## src/rtl/if_stage_if.sv

```systemverilog
// Instruction-memory fetch port: request/address out, ready/data back.
interface if_stage_if;
    logic        req;
    logic [31:0] addr;
    logic        ready;
    logic [31:0] rdata;

    modport master (output req, output addr, input ready, input rdata);
    modport slave  (input req, input addr, output ready, output rdata);
endinterface

```

## src/rtl/if_stage.sv

```systemverilog
// Instruction-fetch stage: owns the PC, fetches words, predecodes JAL/BRANCH for
// next-PC selection and presents pc/instruction/prediction to IF/ID.
// Optional feature macro: ICACHE_EN adds a direct-mapped one-word-per-line I-cache.
module if_stage #(
    parameter logic [31:0] RESET_PC     = 32'h0,
    parameter int unsigned ICACHE_LINES = 64
) (
    input  logic        clk,
    input  logic        rst,
    input  logic [5:0]  stall_state,
    input  logic        discard,
    input  logic [31:0] discard_target,
    input  logic        pred_taken,
    output logic [31:0] pred_index,
    if_stage_if.master  mem,
    output logic [31:0] if_pc,
    output logic [31:0] if_instruction,
    output logic        if_prediction
);
    localparam logic [6:0] OP_JAL    = 7'b1101111;
    localparam logic [6:0] OP_BRANCH = 7'b1100011;

    typedef enum logic [1:0] {FETCH, DROP, HOLD} state_t;

    // A cache line count that is not a power of 2 cannot be indexed by address bits.
    if (ICACHE_LINES < 2 || (ICACHE_LINES & (ICACHE_LINES - 1)) != 0) begin : g_bad_lines
        $error("if_stage: ICACHE_LINES must be a power of 2 and at least 2");
    end

    state_t      state, state_nx;
    logic [31:0] pc, pc_nx, req_addr, req_addr_nx;
    logic [31:0] buf_pc, buf_instr;
    logic        buf_pred, buf_load;
    logic        fetch_ready, fetch_taken, stall_hold;
    logic [31:0] fetch_data, fetch_next, buf_next, target;
    logic        unused_bits;

    // Next PC for a word at p: taken JAL/BRANCH add their immediate, else fall through.
    function automatic logic [31:0] next_pc_f(input logic [31:0] p, input logic [31:0] i,
                                              input logic taken);
        logic [31:0] j_imm, b_imm;
        j_imm = {{12{i[31]}}, i[19:12], i[20], i[30:21], 1'b0};
        b_imm = {{20{i[31]}}, i[7], i[30:25], i[11:8], 1'b0};
        if (taken && i[6:0] == OP_JAL)    return p + j_imm;
        if (taken && i[6:0] == OP_BRANCH) return p + b_imm;
        return p + 32'd4;
    endfunction

    assign stall_hold  = stall_state[2];
    assign target      = {discard_target[31:2], 2'b00};
    assign pred_index  = req_addr;
    assign mem.addr    = req_addr;
    assign unused_bits = ^{stall_state[5:3], stall_state[1:0], discard_target[1:0]};

`ifdef ICACHE_EN
    localparam int unsigned IDX_W = $clog2(ICACHE_LINES);
    localparam int unsigned TAG_W = 30 - IDX_W;

    logic [31:0]       c_data [ICACHE_LINES];
    logic [TAG_W-1:0]  c_tag  [ICACHE_LINES];
    logic [ICACHE_LINES-1:0] c_valid;
    logic [IDX_W-1:0]  idx;
    logic [TAG_W-1:0]  tag;
    logic              hit, fill;

    assign idx  = req_addr[2 +: IDX_W];
    assign tag  = req_addr[31 -: TAG_W];
    assign hit  = (state == FETCH) && c_valid[idx] && (c_tag[idx] == tag);
    assign fill = mem.req && mem.ready;

    assign mem.req     = (state == DROP) || ((state == FETCH) && !hit);
    assign fetch_ready = (state == FETCH) && (hit || mem.ready);
    assign fetch_data  = hit ? c_data[idx] : mem.rdata;

    // Valid bits only clear on reset; every completed memory read fills its line.
    always_ff @(posedge clk or negedge rst) begin
        if (!rst) begin
            c_valid <= '0;
        end else if (fill) begin
            c_valid[idx] <= 1'b1;
        end
    end

    // Line storage needs no reset: valid gates every use.
    always_ff @(posedge clk) begin
        if (fill) begin
            c_data[idx] <= mem.rdata;
            c_tag[idx]  <= tag;
        end
    end
`else
    assign mem.req     = (state != HOLD);
    assign fetch_ready = (state == FETCH) && mem.ready;
    assign fetch_data  = mem.rdata;
`endif

    assign fetch_taken = (fetch_data[6:0] == OP_JAL) ||
                         ((fetch_data[6:0] == OP_BRANCH) && pred_taken);
    assign fetch_next  = next_pc_f(pc, fetch_data, fetch_taken);
    assign buf_next    = next_pc_f(buf_pc, buf_instr, buf_pred);

    // State, PC and IF/ID holding buffer.
    always_ff @(posedge clk or negedge rst) begin
        if (!rst) begin
            state     <= FETCH;
            pc        <= RESET_PC;
            req_addr  <= RESET_PC;
            buf_pc    <= '0;
            buf_instr <= '0;
            buf_pred  <= 1'b0;
        end else begin
            state    <= state_nx;
            pc       <= pc_nx;
            req_addr <= req_addr_nx;
            if (buf_load) begin
                buf_pc    <= pc;
                buf_instr <= fetch_data;
                buf_pred  <= fetch_taken;
            end
        end
    end

    // Next-state, PC update and combinational delivery to IF/ID.
    always_comb begin
        state_nx       = state;
        pc_nx          = pc;
        req_addr_nx    = req_addr;
        buf_load       = 1'b0;
        if_pc          = pc;
        if_instruction = '0;
        if_prediction  = 1'b0;
        case (state)
            FETCH: begin
                if (fetch_ready && !discard) begin
                    if_instruction = fetch_data;
                    if_prediction  = fetch_taken;
                end
                if (discard) begin
                    pc_nx = target;
                    if (fetch_ready) begin
                        req_addr_nx = target;
                    end else begin
                        state_nx = DROP;
                    end
                end else if (fetch_ready) begin
                    if (stall_hold) begin
                        buf_load = 1'b1;
                        state_nx = HOLD;
                    end else begin
                        pc_nx       = fetch_next;
                        req_addr_nx = fetch_next;
                    end
                end
            end
            DROP: begin
                if (discard) begin
                    pc_nx = target;
                end
                if (mem.ready) begin
                    req_addr_nx = discard ? target : pc;
                    state_nx    = FETCH;
                end
            end
            HOLD: begin
                if_pc          = buf_pc;
                if_instruction = buf_instr;
                if_prediction  = buf_pred;
                if (discard) begin
                    pc_nx       = target;
                    req_addr_nx = target;
                    state_nx    = FETCH;
                end else if (!stall_hold) begin
                    pc_nx       = buf_next;
                    req_addr_nx = buf_next;
                    state_nx    = FETCH;
                end
            end
            default: state_nx = FETCH;
        endcase
    end
endmodule

```

## src/flat_wrapper.sv

```systemverilog
// flat-port wrapper written by rule: the top's interface ports become plain ports
module if_stage_flat 
#(
    parameter logic [31:0] RESET_PC     = 32'h0,
    parameter int unsigned ICACHE_LINES = 64
)
  (clk, rst, stall_state, discard, discard_target, pred_taken, pred_index, if_pc, if_instruction, if_prediction, mem_req, mem_addr, mem_ready, mem_rdata);
  if_stage_if mem_i ();
  input  logic clk;
  input  logic rst;
  input  logic [5:0] stall_state;
  input  logic discard;
  input  logic [31:0] discard_target;
  input  logic pred_taken;
  output logic [31:0] pred_index;
  output logic [31:0] if_pc;
  output logic [31:0] if_instruction;
  output logic if_prediction;
  output wire logic [$bits(mem_i.req)-1:0] mem_req;
  output wire logic [$bits(mem_i.addr)-1:0] mem_addr;
  input wire logic [$bits(mem_i.ready)-1:0] mem_ready;
  input wire logic [$bits(mem_i.rdata)-1:0] mem_rdata;
  assign mem_req = mem_i.req;
  assign mem_addr = mem_i.addr;
  assign mem_i.ready = mem_ready;
  assign mem_i.rdata = mem_rdata;
  if_stage #(.RESET_PC(RESET_PC), .ICACHE_LINES(ICACHE_LINES)) u_core (.clk(clk), .rst(rst), .stall_state(stall_state), .discard(discard), .discard_target(discard_target), .pred_taken(pred_taken), .pred_index(pred_index), .mem(mem_i), .if_pc(if_pc), .if_instruction(if_instruction), .if_prediction(if_prediction));
endmodule
```

## config.mk

```make
export PLATFORM = ihp-sg13g2
export DESIGN_NAME = if_stage_flat
export DESIGN_NICKNAME = d
export VERILOG_FILES = /design/src/rtl/if_stage_if.sv /design/src/rtl/if_stage.sv /design/src/flat_wrapper.sv
export SDC_FILE = /design/constraint.sdc
export NUM_CORES = 1
export LEC_CHECK = 0
export CORE_MARGIN = 20
export CORE_UTILIZATION = 30
export CTS_BUF_LIST = sg13g2_buf_4 sg13g2_buf_8
export DETAILED_ROUTE_END_ITERATION = 12
export DONT_BUFFER_PORTS = 1
export GPL_ROUTABILITY_DRIVEN = 0
export GPL_TIMING_DRIVEN = 0
export SYNTH_ARGS = -nofsm -noshare
export SYNTH_HDL_FRONTEND = slang
export SYNTH_SLANG_ARGS = --single-unit
```

## constraint.sdc

```tcl
create_clock -name clk -period 4.8 [get_ports clk]
set_input_delay 0.72 -clock clk [delete_from_list [all_inputs] [get_ports clk]]
set_output_delay 0.72 -clock clk [all_outputs]
set_load 0.03 [all_outputs]
```

==> results of run 1 <==
==> cells in the final DEF, fill, tap and decap left out, types with 79 or more instances in the layout <==
cell      Yosys  routed
a21oi_1     130     130
a221oi_1     92      92
a22oi_1      87      87
and2_1       79      79
buf_1       280     448
dfrbpq_1    131     131
inv_1       112     115
mux2_1      105     105
nand2_1     267     267
nand3_1      85      85
nor2_1      209     209
nor3_1       86      86
o21ai_1     246     246
==> sequential cells by signal, indices dropped and copies added (netlist names) <==
signal and flops:
u_core.buf_pc 32, u_core.buf_instr 32, u_core.buf_pred 1, u_core.state 2, u_core.pc 32, u_core.mem.addr 32
==> power by group through the flow <==
stage               clock network (W)  logic (W)  registers (W)
finish                        0.00116    0.00249        0.00192
global route                  0.00122    0.00266        0.00194
CTS                           0.00116    0.00241        0.00192
detailed placement                  0    0.00240        0.00193
global placement                    0    0.00228        0.00193
floorplan                           0    0.00171        0.00190
==> kinds of logic after synthesis <==
kind of cell	Yosys count	synth area share (%)
simple gates	1053	32.21
xor+xnor	77	3.850
flops	131	22.11
mux	105	6.563
buf+inv	493	13.18
compound gates	611	22.08
==> cell type report <==
class | count | area (sq um) | area share [%]
Clock buffer | 49 | 1156 | 3.678
Multi-Input combinational cell | 1846 | 18790 | 59.79
Clock inverter | 3 | 16.33 | 0.05197
Sequential cell | 131 | 6418 | 20.42
Inverter | 112 | 609.6 | 1.940
Buffer | 381 | 3217 | 10.24
Timing Repair Buffer | 168 | 1219 | 3.880
==> layer usage <==
layer	up-vias	track usage, %	share of wire [%]
Metal1	9049	-	-
Metal2	9381	23.88	38
Metal3	1478	20.35	49
Metal4	154	1.568	12
Metal5	-	0.3275	1.8
==> final timing paths <==
kind	to	from	cells after the start
worst max register to register	u_core.mem.addr[11]	u_core.buf_pred	14
worst min register to register	u_core.buf_pc[0]	u_core.buf_pc[0]	1
max in group asynchronous	u_core.buf_instr[17]	rst	0
worst max-delay path	if_instruction[31]	mem_rdata[31]	13
worst min-delay path	u_core.buf_pc[0]	u_core.buf_pc[0]	1
min in group asynchronous	u_core.mem.addr[5]	rst	0
==> through the flow <==
stage	setup WS (ns)	instance area [sq um]
2_1_floorplan	2.146	29030
5_1_grt	0.5998	31420
3_3_place_gp	1.387	29030
6_report	0.6262	31420
3_5_place_dp	0.7775	30250
4_1_cts	0.7731	31420
==> reports/summary.txt, run 1 <==
Netlist cell types: 36
Root Buffer Master: buf_8
Post-detailed-route wirelength per cell: 41.11 um
Synthesis-to-finish area growth: 8.237%
DRT Metal2 WL: 41720 um
Port Buffer Count: 0
Logic pwr share: 44.7%
FMAX: 0.2396 GHz
CTS clock-pin slew for the worst setup and hold paths: 0.03 ns
Metal4 WL: 12940 um
Sw Share: 38.91%
# DRC: 0
First-pass GRT wire length: 153700 um
P_leak: 4070 nW
# diodes: 0
Share of layout cells above drive strength 1: 6.208%
Iter 0 DRT Violations: 1858
Post-CTS Hold Buffers: 0
Clk pwr share: 20.8%
CP max stage delay: 0.30 ns
CTS sink cnt: 131
IR drop worst, VDD: 0.004826 V
Final setup violation count: 0
Period minus WS final: 4.174 ns
PostCTS Resize Cnt: 0
Metal3 WL post-DR: 53910 um
Fin util: 33.05%
Tapcells: 0
PwrDens: 177.0 nW/um^2
Fillers: 6540
Die Span X: 351.1 um
Sequential share of the synthesized area: 22.11%
DRT antenna net count: 0
Clock latency on the worst-skew pair: 0.34 ns
Chip height: 351.1 um
Vias per inst: 7.458
RSZ-0062 raised after global routing: no
Crit-path most repeated cell: buf_1
Detailed Place HPWL: 91560 um
Die ar.: 123300 sq um
Ys flop type: dfrbpq_1
Core Region: 95090 sq um
CP arrival: 3.45 ns
Reg-to-reg slack, setup: 1.55 ns
Mapped Cells: 2470
Final #Nets: 2764
Final cycle utilization of the critical path: 86.95%
Ports: 205
Worst path slowest cell: buf_1
Final hold vios: 0
Yosys warns: 1
H-tree depth: 5
Total power: 0.005563 W
DR pass1 iterations: 7
Initial Util: 30.53%
TritonCTS clock tree: done
Vias in the first global route: 18600
Antenna violations before repair: 0
Mapped cell area: 29030 sq um
Worst min path class: reg2reg
Congestion Overflow GR: 0
Buf/Inv on CP: 12
CP endpoint kind: output pin
CP delay by family, top: buffers and inverters
Final Max Tran Viols: 0
Syn_nets: 2545
Routed wire length: 110600 um
TNS Setup: 0 ns
Top post-synthesis cells by area: dfrbpq_1 22%, o21ai_1 7.7%, buf_1 7.0%, nand2_1 6.7%, mux2_1 6.6%
GRT Util Overall: 11.44%
Syn avg cell area: 11.75 sq um
Buffer count from post-CTS setup fixing: 0
Number of max-fanout violations in the final report: 1
CP Cell Sequence: buf_1 > buf_1 > buf_1 > buf_2 > buf_1 > buf_1 > buf_1 > buf_2 > buf_1 > buf_1 > buf_1 > a22oi_1 > inv_1
Reg power frac: 34.5%
CP Max Fanout: 8
Minimum hold slack: 0.3204 ns
Finished Layout Cells: 2690
DR vias: 20060
Status: complete, but fails checks
Rows: 81
Switch Pwr: 0.002164 W
Max Cap Violations: 0
Slew of the pin with the lowest slew margin: 0.5745 ns
Clk_skew: 0.02283 ns
Area leader, netlist: dfrbpq_1
Critical Path RT: 4.08 ns
FF+latch count, synth: 131
Synth top area share: 22.11%
Inst Count DP: 2638
Most common cell in the netlist: buf_1
Top post-synthesis cells by count: 280 x buf_1, 267 x nand2_1, 246 x o21ai_1, 209 x nor2_1, 131 x dfrbpq_1
Failing checks: max-fanout violations
Critical path launch point type: input port
CTS Buf Count: 49
Max_slew headroom: 77.09%
Clk buf depth: 3
Largest net degree at the start of global routing: 132
Int Power: 0.003394 W
Critical path class: in2out
Power figures use the tool's default switching activity.
==> inputs of run 2 (changes only) <==
--- a/config.mk
+++ b/config.mk
@@ -7,7 +7,7 @@
 export LEC_CHECK = 0
 export CORE_MARGIN = 20
 export CORE_UTILIZATION = 30
-export CTS_BUF_LIST = sg13g2_buf_4 sg13g2_buf_8
+export CTS_BUF_LIST = sg13g2_buf_2
 export DETAILED_ROUTE_END_ITERATION = 12
 export DONT_BUFFER_PORTS = 1
 export GPL_ROUTABILITY_DRIVEN = 0
==> run 2 against run 1 <==
  * The run still ends with max-fanout violations unresolved
  * Sequential power about the same
  * Count of clock-buffer cells in the layout unchanged
  * Critical endpoint unchanged
  * Cell count unchanged
  * Total power decreased by 11%
==> reports/summary.txt, run 2 (synthesis results as in run 1) <==
Status: complete, but fails checks
Failing checks: max-fanout violations
Share of layout cells above drive strength 1: 6.208%
CP endpoint kind: output pin
PwrDens: 160.4 nW/um^2
CTS clock-pin slew for the worst setup and hold paths: 0.07 ns
DRT antenna net count: 0
CTS Buf Count: 49
DR pass1 iterations: 5
Antenna violations before repair: 0
Max_slew headroom: 77.22%
CP Max Fanout: 8
Initial Util: 30.53%
Commonest non-fill, non-tap cell in the layout: buf_1
Logic pwr share: 50.5%
Slew of the pin with the lowest slew margin: 0.5713 ns
P_leak: 4090 nW
Sw Share: 42.32%
CTS sink cnt: 131
Int Power: 0.002837 W
Post-DP Area: 30250 sq um
Critical Path RT: 4.08 ns
Root Buffer Master: buf_2
Largest net degree at the start of global routing: 132
TNS Setup: 0 ns
Commonest cells after routing, fill and taps aside: 448 x buf_1, 267 x nand2_1, 246 x o21ai_1, 209 x nor2_1, 131 x dfrbpq_1
Post-detailed-route wirelength per cell: 41.13 um
Switch Pwr: 0.002085 W
Clk pwr share: 10.8%
Period minus WS final: 4.137 ns
Max Cap Violations: 0
GRT Util Overall: 11.42%
Clock latency on the worst-skew pair: 0.52 ns
IR drop worst, VDD: 0.008969 V
Worst min path class: in2reg
Detailed Place HPWL: 91560 um
Final cycle utilization of the critical path: 86.18%
Clk buf depth: 3
Critical path launch point type: input port
Port Buffer Count: 0
Synthesis-to-finish area growth: 5.787%
Rows: 81
Ports: 205
Final setup violation count: 0
Iter 0 DRT Violations: 2100
Final #Nets: 2764
Tapcells: 0
Clk_skew: 0.04110 ns
Buffer count from post-CTS setup fixing: 0
# diodes: 0
Die ar.: 123300 sq um
Reg-to-reg slack, setup: 1.57 ns
Post-place setup slack: 0.7775 ns
Congestion Overflow GR: 0
Chip height: 351.1 um
Final Worst Setup Slack: 0.6632 ns
First-pass GRT wire length: 153600 um
Reg power frac: 38.7%
Post-CTS Hold Buffers: 0
Vias in the first global route: 18560
Number of max-fanout violations in the final report: 1
RSZ-0062 raised after global routing: no
Die Span X: 351.1 um
DR vias: 20060
Cell area after layout: 30710 sq um
Core Region: 95090 sq um
Routed wire length: 110600 um
Fillers: 6593
Final hold vios: 0
# DRC: 0
FMAX: 0.2417 GHz
PostCTS Resize Cnt: 0
Vias per inst: 7.455
H-tree depth: 5
Critical path class: in2out
Final Max Tran Viols: 0
CP arrival: 3.42 ns
TritonCTS clock tree: done
[run 2: metrics by stage]
stage          instances  utilization, %  power, W  hold slack (ns)
3_5_place_dp        2638           31.81  0.004334           0.3123
4_1_cts             2690           32.30  0.004853           0.2694
6_report            2690           32.30  0.004926           0.3304
5_1_grt             2690           32.30  0.005174           0.2007
3_3_place_gp        2470           30.53  0.004206           0.3148
2_1_floorplan       2470               -  0.003609           0.2722
[run 2: worst paths after layout]
check	start	to	cells after the start
min in group asynchronous	rst	u_core.mem.addr[6]	0
hold / removal	mem_rdata[6]	u_core.buf_instr[6]	1
setup / recovery	mem_rdata[31]	if_instruction[31]	13
setup reg to reg	u_core.buf_pred	u_core.mem.addr[11]	14
hold reg to reg	u_core.buf_pc[0]	u_core.buf_pc[0]	1
max in group asynchronous	rst	u_core.buf_instr[20]	0
[run 2: power groups by stage]
stage	combinational (W)	clock [W]	sequential (W)
6_report	0.00249	0.000534	0.00191
4_1_cts	0.00241	0.000529	0.00191
3_3_place_gp	0.00228	0	0.00193
2_1_floorplan	0.00171	0	0.00190
5_1_grt	0.00266	0.000589	0.00192
3_5_place_dp	0.00240	0	0.00193
[run 2: critical path, stage by stage]
cell and delay (ns):
buf_1 0.08, buf_1 0.13, buf_1 0.24, buf_2 0.15
buf_1 0.20, buf_1 0.18, buf_1 0.25, buf_2 0.18
buf_1 0.25, buf_1 0.22, buf_1 0.31, a22oi_1 0.28
inv_1 0.22
[run 2: layout make-up]
class	instances	area, sq um	share of cell area (%)
buffer	381	3217	10.47
clock buffer	49	444.5	1.447
clock inverter	3	16.33	0.05317
inverter	112	609.6	1.985
multi-input combinational	1846	18790	61.17
sequential	131	6418	20.90
timing repair buffer	168	1219	3.970
[run 2: metal layers]
layer | share of wire (%) | vias up | global-route usage [%] | wire length (um)
Metal1 | - | 9042 | - | -
Metal2 | 37 | 9372 | 23.89 | 41260
Metal3 | 49 | 1507 | 20.32 | 54170
Metal4 | 12 | 134 | 1.524 | 13470
Metal5 | 1.6 | - | 0.3275 | 1734
